[src/rtl/pc_fetch_unit_if.sv]
// Instruction-memory fetch handshake between the fetch stage and instruction memory.
interface pc_fetch_unit_if;
    logic        imem_req;
    logic [31:0] imem_addr;
    logic        imem_ready;
    logic [31:0] imem_rdata;

    modport master (output imem_req, output imem_addr, input imem_ready, input imem_rdata);
    modport slave  (input imem_req, input imem_addr, output imem_ready, output imem_rdata);
endinterface

[src/rtl/pc_fetch_unit.sv]
// Instruction-fetch stage: PC register, fetch FSM, one-entry stall buffer and IF/ID register.
// PC+4 comes from an external adder fed by pc_out/pc_inc.
module pc_fetch_unit #(
    parameter logic [31:0] RESET_PC = 32'h0000_0000,
    parameter logic [31:0] PC_INC   = 32'd4
) (
    input  logic               clk,
    input  logic               reset,
    pc_fetch_unit_if.master    imem,
    output logic [31:0]        pc_out,
    output logic [31:0]        pc_inc,
    input  logic [31:0]        pc_plus4_in,
    input  logic               stall,
    input  logic               flush,
    input  logic               branch_taken,
    input  logic [31:0]        branch_target,
    input  logic               jump,
    input  logic [31:0]        jump_target,
    output logic               if_id_valid,
    output logic [31:0]        if_id_instr,
    output logic [31:0]        if_id_pc_plus4
);

    typedef enum logic [1:0] {BOOT, FETCH, HOLD} state_t;

    state_t      state, state_d;
    logic [31:0] pc, pc_d;
    logic        redir_pend, redir_pend_d;
    logic [31:0] pend_tgt, pend_tgt_d;
    logic [31:0] buf_instr, buf_instr_d;
    logic [31:0] buf_pc4, buf_pc4_d;
    logic        vld_d;
    logic [31:0] instr_d, pc4_d;

    logic        redir;
    logic [31:0] redir_tgt;

    // Branch wins over jump; targets are word-aligned by clearing the low bits.
    assign redir     = branch_taken | jump;
    assign redir_tgt = (branch_taken ? branch_target : jump_target) & 32'hFFFF_FFFC;

    assign pc_out         = pc;
    assign pc_inc         = PC_INC;
    assign imem.imem_addr = pc;

    // Next-state and next-value logic for the FSM, PC, buffer and IF/ID.
    always_comb begin
        state_d       = state;
        pc_d          = pc;
        redir_pend_d  = redir_pend;
        pend_tgt_d    = pend_tgt;
        buf_instr_d   = buf_instr;
        buf_pc4_d     = buf_pc4;
        vld_d         = if_id_valid;
        instr_d       = if_id_instr;
        pc4_d         = if_id_pc_plus4;
        imem.imem_req = 1'b0;

        case (state)
            BOOT: begin
                state_d = FETCH;
            end
            FETCH: begin
                imem.imem_req = 1'b1;
                if (!imem.imem_ready) begin
                    // Remember a redirect that lands while the fetch is outstanding;
                    // the newest one wins. Address must stay stable, so pc holds.
                    if (redir) begin
                        redir_pend_d = 1'b1;
                        pend_tgt_d   = redir_tgt;
                    end
                    if (!stall) vld_d = 1'b0;
                end else if (redir || redir_pend) begin
                    // Fetched word belongs to the wrong path: drop it and steer.
                    pc_d         = redir ? redir_tgt : pend_tgt;
                    redir_pend_d = 1'b0;
                    if (!stall) vld_d = 1'b0;
                end else if (stall) begin
                    // Memory already returned data; park it until the stall clears.
                    buf_instr_d = imem.imem_rdata;
                    buf_pc4_d   = pc_plus4_in;
                    pc_d        = pc_plus4_in;
                    state_d     = HOLD;
                end else begin
                    instr_d = imem.imem_rdata;
                    pc4_d   = pc_plus4_in;
                    vld_d   = 1'b1;
                    pc_d    = pc_plus4_in;
                end
            end
            HOLD: begin
                if (redir) begin
                    pc_d    = redir_tgt;
                    state_d = FETCH;
                    if (!stall) vld_d = 1'b0;
                end else if (!stall) begin
                    instr_d = buf_instr;
                    pc4_d   = buf_pc4;
                    vld_d   = 1'b1;
                    state_d = FETCH;
                end
            end
            default: begin
                state_d = BOOT;
            end
        endcase

        // Flush kills the IF/ID entry regardless of stall or a pending load.
        if (flush) vld_d = 1'b0;
    end

    // State register with synchronous reset.
    always_ff @(posedge clk) begin
        if (reset) begin
            state          <= BOOT;
            pc             <= RESET_PC;
            redir_pend     <= 1'b0;
            pend_tgt       <= 32'h0;
            buf_instr      <= 32'h0;
            buf_pc4        <= 32'h0;
            if_id_valid    <= 1'b0;
            if_id_instr    <= 32'h0;
            if_id_pc_plus4 <= 32'h0;
        end else begin
            state          <= state_d;
            pc             <= pc_d;
            redir_pend     <= redir_pend_d;
            pend_tgt       <= pend_tgt_d;
            buf_instr      <= buf_instr_d;
            buf_pc4        <= buf_pc4_d;
            if_id_valid    <= vld_d;
            if_id_instr    <= instr_d;
            if_id_pc_plus4 <= pc4_d;
        end
    end

endmodule

[src/flat_wrapper.sv]
// flat-port wrapper written by rule: the top's interface ports become plain ports
module pc_fetch_unit_flat 
#(
    parameter logic [31:0] RESET_PC = 32'h0000_0000,
    parameter logic [31:0] PC_INC   = 32'd4
)
  (clk, reset, pc_out, pc_inc, pc_plus4_in, stall, flush, branch_taken, branch_target, jump, jump_target, if_id_valid, if_id_instr, if_id_pc_plus4, imem_imem_req, imem_imem_addr, imem_imem_ready, imem_imem_rdata);
  pc_fetch_unit_if imem_i ();
  input  logic clk;
  input  logic reset;
  output logic [31:0] pc_out;
  output logic [31:0] pc_inc;
  input  logic [31:0] pc_plus4_in;
  input  logic stall;
  input  logic flush;
  input  logic branch_taken;
  input  logic [31:0] branch_target;
  input  logic jump;
  input  logic [31:0] jump_target;
  output logic if_id_valid;
  output logic [31:0] if_id_instr;
  output logic [31:0] if_id_pc_plus4;
  output wire logic [$bits(imem_i.imem_req)-1:0] imem_imem_req;
  output wire logic [$bits(imem_i.imem_addr)-1:0] imem_imem_addr;
  input wire logic [$bits(imem_i.imem_ready)-1:0] imem_imem_ready;
  input wire logic [$bits(imem_i.imem_rdata)-1:0] imem_imem_rdata;
  assign imem_imem_req = imem_i.imem_req;
  assign imem_imem_addr = imem_i.imem_addr;
  assign imem_i.imem_ready = imem_imem_ready;
  assign imem_i.imem_rdata = imem_imem_rdata;
  pc_fetch_unit #(.RESET_PC(RESET_PC), .PC_INC(PC_INC)) u_core (.clk(clk), .reset(reset), .imem(imem_i), .pc_out(pc_out), .pc_inc(pc_inc), .pc_plus4_in(pc_plus4_in), .stall(stall), .flush(flush), .branch_taken(branch_taken), .branch_target(branch_target), .jump(jump), .jump_target(jump_target), .if_id_valid(if_id_valid), .if_id_instr(if_id_instr), .if_id_pc_plus4(if_id_pc_plus4));
endmodule
[config.mk]
export PLATFORM = ihp-sg13g2
export DESIGN_NAME = pc_fetch_unit_flat
export DESIGN_NICKNAME = d
export VERILOG_FILES = /design/src/rtl/pc_fetch_unit_if.sv /design/src/rtl/pc_fetch_unit.sv /design/src/flat_wrapper.sv
export SDC_FILE = /design/constraint.sdc
export NUM_CORES = 1
export LEC_CHECK = 0
export BUFFER_PORTS_ARGS = -buffer_cell sg13g2_buf_2
export CORE_UTILIZATION = 40
export DETAILED_ROUTE_END_ITERATION = 6
export HOLD_SLACK_MARGIN = 0.05
export SLEW_MARGIN = 20
export SYNTH_ARGS = -nofsm -noshare
export SYNTH_HDL_FRONTEND = slang
export SYNTH_SLANG_ARGS = --single-unit
[constraint.sdc]
create_clock -name clk -period 3.5 [get_ports clk]
set_clock_uncertainty 0.2 [all_clocks]
set_input_delay 0.525 -clock clk [delete_from_list [all_inputs] [get_ports clk]]
set_output_delay 0.525 -clock clk [all_outputs]
set_load 0.02 [all_outputs]
==> impl_metrics.toml, run 1 <==
[outcome]
status = "finished, violations left"
violations = "fanout limit"

[clock_network]
clock_sinks = 196
postCtsSetupBuffers = 0
cts-root-buf = "buf_8"
cts_made_buffers = 49
clk_latency_ps = 370
clk_pin_slew_ps = 30
ctsResizeCount = 0
holdBufCountCts = 1
ctsHtreeMaxLevel = 5
clk_path_buf_depth = 3
tritoncts = "built"

[finish]
nNetsFinal = 1964
n_antenna_cell = 0
layout-drive-gt1-share = 0.171
syn_to_final_growth_pct = 23.5
utilization = 0.505

[route]
firstDrtPassIters = 5
drt_first_iter_violations = 446
drc_errors = 0
route.metal4.wl_um = 1430
ant_nets = 0
via_per_inst = 5.74
drt-total-wl_um = 51800
wl_per_cell_um = 28.3
wl_metal2_um = 26300
dr_wl_metal3_um = 24100
via_count = 10508

[floorplanning]
die_h_um = 262
core-area_um2 = 50500
io_pins = 297
taps = 0
start_util = 0.409
fp-row-count = 59
die_area_um2 = 68800
die_w_um = 262

[setup_path]
critPathRequiredTime_ps = 3530
crit_start = "u_core.state[1]"
rr_startpoint = "u_core.state[1]"
r2r_slack_ps = 1260
crit_path_end_kind = "flop"
critical_path.endpoint = "u_core.if_id_instr[29]"
cp.arrival_ps = 2280
regToRegEndpoint = "u_core.if_id_instr[29]"
worstSetupStartpointType = "flop"
reg2reg_depth = 8
critPathMaxFanout = 8
crit_type = "flop to flop"

[yosys]
yosysWarnings = 1
synth_compound_area_frac = 0.145
seq_area_frac_synth = 0.465
ys_ff_latch = 196
synthXorXnorAreaFrac = 0
yosysUniqueCellTypes = 29
synth_comb_area_leader = "simple AND/OR/NAND/NOR gates"
syn_inst = 1314
synthSimpleGateAreaFrac = 0.225
synth_area_um2 = 20700
synthFlopType = "dfrbpq_1"
synthMuxAreaShare = 0.0589
syn_area_per_cell_um2 = 15.7

[pwr]
p_sw_mw = 1.06
pwr-share-seq = 0.550
switching_share = 0.185
powerDensity_nw_per_um2 = 224
p_int_mw = 4.66
clkPwrFrac = 0.364
ir_drop_mv = 7.70
power_frac_comb = 0.086
total_leakage_power_nw = 1670

[place]
pre_cts_slack_ps = 958
place.gp.congestion = 0.553
dpl.hpwl_um = 41200
numPortBuffers = 260

[sta]
min_period_ps = 2240
setup_viol = 0
min_period_over_period = 0.641
tightest_slew_ps = 549
relSlewSlack = 0.781
max_freq_ghz = 0.446
drv_slew = 0
rsz0062_at_grt = "no"
finalHoldViolCount = 0
fin_setup_tns_ps = 0
drv_fanout = 1
setup_slack_ps = 1260

[global_route]
grt_first_pass_wirelength_um = 78000
grt_use_total = 0.0970
grt_antenna_before_repair = 0
grt_overflow_total = 0
grt_start_max_net_pins = 17
grt_pass1_vias = 10962

[worst_hold_path]
worstHoldPathType = "flop to flop"
hold_depth = 1

[flow_run]
drv_cap = 0
[routing by layer]
| layer | GRT usage | vias up | share of wire |
|---|---|---|---|
| Metal5 | 0 | - | 0.00041 |
| Metal4 | 0.00138 | 2 | 0.028 |
| Metal3 | 0.164 | 230 | 0.46 |
| Metal2 | 0.228 | 4799 | 0.51 |
| Metal1 | - | 5477 | - |
[worst min-delay path by stage]
stage | endpoint | from | slack, ps
2_1_floorplan | u_core.pend_tgt[0] | u_core.pend_tgt[0] | 50
3_3_place_gp | u_core.pend_tgt[1] | u_core.pend_tgt[1] | 70
3_5_place_dp | u_core.pend_tgt[1] | u_core.pend_tgt[1] | 70
4_1_cts | u_core.pend_tgt[1] | u_core.pend_tgt[1] | 80
5_1_grt | u_core.pend_tgt[1] | u_core.pend_tgt[1] | 90
6_report | u_core.pend_tgt[0] | u_core.pend_tgt[0] | 80
[sequential cells by signal, summed over array words and instances, names as in the netlist]
register,cells
u_core.buf_pc4,32
u_core.if_id_pc_plus4,32
u_core.redir_pend,1
u_core.if_id_valid,1
u_core.imem.imem_addr,32
u_core.buf_instr,32
u_core.pend_tgt,32
u_core.state,2
u_core.if_id_instr,32
[power groups by stage]
| stage | registers, mW | logic, mW | clock network, mW |
|---|---|---|---|
| after floorplan | 3.19 | 0.304 | 0 |
| after global placement | 3.17 | 0.481 | 0 |
| after detailed placement | 3.18 | 0.483 | 0 |
| after CTS | 3.15 | 0.486 | 2.11 |
| after global routing | 3.15 | 0.541 | 2.21 |
| final | 3.15 | 0.490 | 2.08 |
[final cells by class]
class | instances | area [µm²]
Fill cell | 3035 | 25000
Sequential cell | 196 | 9600
Multi-Input combinational cell | 880 | 8870
Timing Repair Buffer | 438 | 3660
Tie cell | 228 | 1650
Clock buffer | 49 | 1500
Inverter | 36 | 198
Clock inverter | 4 | 21.8
[cell usage in the layout (no fill, tap or decap), drive strengths merged]
cell         synthesis  layout
a21o                31      31
a21oi              134     134
a221oi              32      32
a22oi               33      33
and2                 4       4
and3                28      28
and4                 1       1
buf                200     486
dfrbpq             196     196
dlygate4sd3          0       1
inv                 36      40
mux2                67      67
nand2              161     161
nand2b              33      33
nand3b              29      29
nand4               30      30
nor2                38      38
nor2b               32      32
nor3               163     163
o21ai               63      63
or2                  1       1
tiehi                1     197
tielo                1      31
[cells by family (layout without fill, tap and decap cells)]
logic type,after synthesis,after routing
AO/OA/AOI/OAI,293,293
AND/OR/NAND/NOR,520,520
flip-flops,196,196
other,2,228
buffers and inverters,236,527
multiplexers,67,67
[worst max-delay path: stages (launching register included)]
cell,delay [ps]
dfrbpq_1,210
buf_1,240
nor2_1,100
a21oi_1,450
buf_1,350
buf_1,210
buf_1,170
nor3_1,70
nor3_1,100
[metrics by stage]
stage          cell area, µm²  instances  power, mW  hold slack [ps]
2_1_floorplan           22300       1540       3.49             54.5
3_3_place_gp            24000       1777       3.65             66.4
3_5_place_dp            24000       1777       3.66             69.3
4_1_cts                 25500       1831       5.75             79.1
5_1_grt                 25500       1831       5.91             86.7
6_report                25500       1831       5.72             79.1
[synth_stat cells, types with 31 or more instances]
master,instances,area (µm²)
o21ai_1,63,572
dfrbpq_1,196,9600
nor2b_1,32,290
mux2_1,67,1220
nor3_1,161,1460
inv_1,35,191
nand2_1,161,1170
nand2b_1,32,290
buf_2,46,417
nor2_1,37,269
a22oi_1,33,358
a21o_1,31,394
buf_1,117,849
a21oi_1,134,1220
a221oi_1,32,464
Power figures use the tool's default switching activity.
==> inputs of run 2 (changes only) <==
Settings changed: ABC_AREA set to 1.
Clock period 3.5 ns to 2.35 ns, I/O delays scaled along.
==> run 2 against run 1 <==
- the flow still finishes with violations (fanout limit)
- die area shrank 0.65%
- final cell count up 16%
- flip-flop and latch count unchanged
- largest cell class unchanged
- largest power group unchanged
- critical endpoint is now u_core.buf_pc4[5]
==> impl_metrics.toml, run 2 <==
[clock_network]
cts_made_buffers = 49
holdBufCountCts = 70
ctsResizeCount = 0
postCtsSetupBuffers = 0
cts-root-buf = "buf_8"
tritoncts = "built"
clk_latency_ps = 370
clk_pin_slew_ps = 30
clock_sinks = 196
clk_path_buf_depth = 3
ctsHtreeMaxLevel = 5

[sta]
setup_slack_ps = 367
rsz0062_at_grt = "no"
min_period_ps = 1980
drv_slew = 0
tightest_slew_ps = 289
relSlewSlack = 0.885
max_freq_ghz = 0.504
drv_fanout = 1
min_period_over_period = 0.844
setup_viol = 0
finalHoldViolCount = 0
fin_setup_tns_ps = 0

[route]
drt_first_iter_violations = 437
firstDrtPassIters = 4
wl_per_cell_um = 23.1
ant_nets = 0
drc_errors = 0
via_per_inst = 5.08
via_count = 10778
drt-total-wl_um = 49000

[floorplanning]
io_pins = 297
core-area_um2 = 50400
die_area_um2 = 68300
die_w_um = 261
taps = 0
fp-row-count = 59
die_h_um = 261
start_util = 0.407

[finish]
final_common_cell = "nor2_1"
layout_common_cells = "406 x nor2_1, 269 x buf_2, 244 x nand2_1"
layout-drive-gt1-share = 0.156
fin_area_um2 = 26800
nNetsFinal = 2254
n_antenna_cell = 0
syn_to_final_growth_pct = 30.6
layout.cells.non_filler = 2121
fillers = 3014

[yosys]
syn_area_per_cell_um2 = 13.5
yosysUniqueCellTypes = 25
syn_inst = 1513
yosys.area.top_type = "dfrbpq_1"
yosysTopAreaCellShare = 0.468
synth.top_cells.by_count = "406 x nor2_1, 244 x nand2_1, 196 x dfrbpq_1, 128 x nor2b_1, 115 x buf_1"
yosysMostFrequentCell = "nor2_1"
synth.top_cells.by_area = "dfrbpq_1 47%, nor2_1 14%, nand2_1 8.6%, nor2b_1 5.7%, nand3_1 4.4%"
seq_area_frac_synth = 0.468
yosysWarnings = 1
ys_ff_latch = 196
synthFlopType = "dfrbpq_1"
synth_area_um2 = 20500

[pwr]
p_total_mw = 8.60
powerDensity_nw_per_um2 = 321
ir_drop_mv = 4.54
total_leakage_power_nw = 1600

[place]
place_area_um2 = 24100
numPortBuffers = 260
dpl.hpwl_um = 39800
pre_cts_slack_ps = 285
place.gp.congestion = 0.554
dp.cells = 1998

[outcome]
violations = "fanout limit"
status = "finished, violations left"

[setup_path]
cp.arrival_ps = 2040
worstSetupStartpointType = "input port"
critPathMaxFanout = 8
critPathRequiredTime_ps = 2400
slowest_stage = "dlygate4sd3_1"
r2r_slack_ps = 410
cp_cell_sequence = "dlygate4sd3_1, buf_2, nand2_1, nor3_2, inv_2, buf_1, buf_1, nor2_1, nor3_1, dlygate4sd3_1"
critPathTopFamily = "buffers and inverters"
cp_num_buf_inv = 6
reg2reg_depth = 10
rr_startpoint = "u_core.state[0]"
crit_path_end_kind = "flop"
slowest_delay_ps = 380
regToRegEndpoint = "u_core.buf_pc4[5]"
crit_type = "input port to flop"

[flow_run]
drv_cap = 0

[global_route]
grt_antenna_before_repair = 0
grt_pass1_vias = 11159
grt_start_max_net_pins = 17
grt_overflow_total = 0
grt_use_total = 0.0924
grt_first_pass_wirelength_um = 74600

[worst_hold_path]
hold_depth = 5
worstHoldPathType = "input port to flop"
worstHoldStart = "jump_target[26]"
hold_end = "u_core.pend_tgt[26]"
[run 2: cell count changes in the layout (fill, tap and decap cells not counted), moves of 25 or more]
cell	change
nor2_1	+369
nand3_1	+100
nor2b_1	+96
a21oi_1	-86
nand2_1	+83
nor3_1	-72
dlygate4sd3_1	+69
mux2_1	-67
a22oi_1	-33
a221oi_1	-32
a21o_1	-31
nand3b_1	-29
and3_1	-25
[run 2: how the worst max path moves through the flow]
stage                     cells past startpoint  slack (ps)       startpoint                        end
after floorplan                               9         930     branch_taken        u_core.buf_instr[0]
after global placement                       11         330     branch_taken  u_core.if_id_pc_plus4[10]
after detailed placement                     11         290     branch_taken  u_core.if_id_pc_plus4[14]
after CTS                                     9         390  imem_imem_ready          u_core.buf_pc4[3]
after global routing                         10         270  imem_imem_ready          u_core.buf_pc4[5]
final                                        10         370  imem_imem_ready          u_core.buf_pc4[5]
[run 2: layer usage]
metal / vias to the layer above / track usage / wire [µm]
Metal1: 5905 / - / -
Metal3: 152 / 0.148 / 21400
Metal4: 0 / 0 / 937
Metal2: 4721 / 0.230 / 26600
Metal5: - / 0 / 0
[run 2: cell type report]
type | count | area (µm²) | share of cell area
clock buffers | 49 | 1500 | 0.0562
clock inverters | 4 | 21.8 | 0.000813
inverters | 20 | 122 | 0.00454
multi-input cells | 1121 | 9070 | 0.339
flip-flops and latches | 196 | 9600 | 0.359
tie cells | 228 | 1650 | 0.0618
repair buffers | 503 | 4800 | 0.179
[run 2: stage by stage]
stage                     hold slack (ps)  utilization
after floorplan                      64.4            -
after global placement               74.6        0.478
after detailed placement             80.7        0.478
after CTS                            58.7        0.531
after global routing                 74.2        0.531
final                                91.3        0.531
[run 2: kinds of logic (layout without fill, tap and decap cells)]
| kind of cell | after synthesis | in the layout | synth area share |
|---|---|---|---|
| other | 2 | 228 | 0.000708 |
| flip-flops | 196 | 196 | 0.468 |
| AO/OA/AOI/OAI | 92 | 92 | 0.0410 |
| buffers and inverters | 194 | 576 | 0.0885 |
| AND/OR/NAND/NOR | 1029 | 1029 | 0.401 |
[run 2: power by group]
| group | switching, mW | internal, mW | total (mW) |
|---|---|---|---|
| clock network | 1.05 | 2.03 | 3.07 |
| registers | 0.0452 | 4.67 | 4.71 |
| logic | 0.479 | 0.340 | 0.819 |
[run 2: tightest hold or removal path, cell delays in order]
cell	delay, ps
buf_2	60
nand2_1	40
nand2_1	70
nor2_1	70
nor3_1	40
==> inputs of run 3 (changes only) <==
Clock period 2.35 ns to 1.9 ns, I/O delays scaled along.
==> run 3 against run 2 <==
- design area up 6.0%
- the flow still finishes with violations (fanout limit)
- combinational power up 40%
- worst setup slack worse by 200 ps
- sequential share of layout area down 2.0 points
- routed wire length up 4.5%
- register-to-register slack worse by 240 ps
- worst hold slack worse by 18 ps
- global-route usage up 0.42 points
- total power up 26%
- highest routed layer unchanged
- utilization up 3.2 points
==> impl_metrics.toml, run 3 (synthesis results as in run 2) <==
[global_route]
grt_overflow_total = 0
grt_first_pass_wirelength_um = 78200
grt_pass1_vias = 11694
grt_antenna_before_repair = 0
grt_start_max_net_pins = 17
grt_use_total = 0.0967

[finish]
n_antenna_cell = 0
multiInputGateArea_um2 = 9070
final_common_cell = "nor2_1"
seqCellArea_um2 = 9600
fillers = 2888
layout_common_cells = "406 x nor2_1, 283 x buf_2, 243 x nand2_1"
syn_to_final_growth_pct = 38.5
nNetsFinal = 2351
layout-drive-gt1-share = 0.161

[clock_network]
cts_made_buffers = 49
clk_pin_slew_ps = 30
cts-root-buf = "buf_8"
tritoncts = "built"
ctsHtreeMaxLevel = 5
clk_latency_ps = 370
clk_path_buf_depth = 3
clock_sinks = 196

[route]
via_per_inst = 5.04
dr_wl_metal3_um = 22000
wl_metal2_um = 28200
route.metal4.wl_um = 874
drt-total-wl_um = 51200
via_count = 11188
wl_per_cell_um = 23.1
drt_first_iter_violations = 504
firstDrtPassIters = 4
ant_nets = 0
drc_errors = 0
highest_layer = "Metal4"

[floorplanning]
core-area_um2 = 50400
die_w_um = 261
io_pins = 297
die_area_um2 = 68300
start_util = 0.407
taps = 0
die_h_um = 261
fp-row-count = 59

[setup_path]
crit_type = "input port to flop"
cp.arrival_ps = 1760
worstSetupStartpointType = "input port"
rr_startpoint = "u_core.state[0]"
critical_path.endpoint = "u_core.pend_tgt[30]"
crit_start = "imem_imem_ready"
reg2reg_depth = 10
r2r_slack_ps = 170
crit_path_end_kind = "flop"
critPathMaxFanout = 8
regToRegEndpoint = "u_core.buf_pc4[3]"
critPathRequiredTime_ps = 1930

[worst_hold_path]
hold_depth = 5
worstHoldPathType = "input port to flop"

[sta]
fin_setup_tns_ps = 0
tightest_slew_ps = 454
max_freq_ghz = 0.578
drv_fanout = 1
min_period_ps = 1730
setup_viol = 0
finalHoldViolCount = 0
setup_slack_ps = 170
min_period_over_period = 0.911
relSlewSlack = 0.819
drv_slew = 0
rsz0062_at_grt = "no"

[outcome]
status = "finished, violations left"
violations = "fanout limit"

[pwr]
total_leakage_power_nw = 1540
powerDensity_nw_per_um2 = 381
ir_drop_mv = 14.8

[place]
numPortBuffers = 260
place.gp.congestion = 0.548
pre_cts_slack_ps = 85.9
dpl.hpwl_um = 40200

[flow_run]
drv_cap = 0
-- run 3: cell type report --
| cell class | instances | share of cell area |
|---|---|---|
| flip-flops and latches | 196 | 0.338 |
| multi-input cells | 1121 | 0.320 |
| repair buffers | 600 | 0.226 |
| tie cells | 228 | 0.0583 |
| clock buffers | 49 | 0.0530 |
| inverters | 20 | 0.00441 |
| clock inverters | 4 | 0.000767 |
-- run 3: power breakdown --
| group | switching (mW) | internal [mW] |
|---|---|---|
| Sequential | 0.0566 | 5.77 |
| Clock | 1.32 | 2.51 |
| Combinational | 0.616 | 0.536 |
-- run 3: worst max-delay path, stage by stage --
cell and delay (ps):
dlygate4sd3_1 380, buf_2 100, inv_1 50, nand3_1 380, inv_2 220, buf_2 190
nor2_1 60, nor3_1 100
-- run 3: metal layers --
metal   track usage  vias to the layer above
Metal5            0                        -
Metal4     0.000757                        0
Metal3        0.154                      152
Metal2        0.240                     4928
Metal1            -                     6108
-- run 3: how the worst min path moves through the flow --
| stage | startpoint | endpoint | slack [ps] |
|---|---|---|---|
| after floorplan | u_core.pend_tgt[0] | u_core.pend_tgt[0] | 60 |
| after global placement | u_core.pend_tgt[0] | u_core.pend_tgt[0] | 80 |
| after detailed placement | u_core.pend_tgt[1] | u_core.pend_tgt[1] | 70 |
| after CTS | branch_target[21] | u_core.pend_tgt[21] | 50 |
| after global routing | branch_target[10] | u_core.imem.imem_addr[10] | 60 |
| final | branch_target[22] | u_core.pend_tgt[22] | 70 |
-- run 3: what timing repair did --
item / CTS / global route
resized for setup: 0 / 5
hold buffers: 149 / 0
setup buffers: 0 / 2
hold endpoints to repair: 133 / 0
setup endpoints to repair: 0 / 7
-- run 3: per-stage QoR --
step	cells	instance area [µm²]	hold slack (ps)	total power [mW]	utilization
final	2218	28400	72.8	10.8	0.563
after global routing	2218	28400	61.8	11.2	0.563
after CTS	2216	28300	51.9	10.8	0.562
after detailed placement	2014	24400	74.9	6.81	0.483
after global placement	2013	24400	76.1	6.80	0.483
after floorplan	1739	22100	64.4	6.47	-
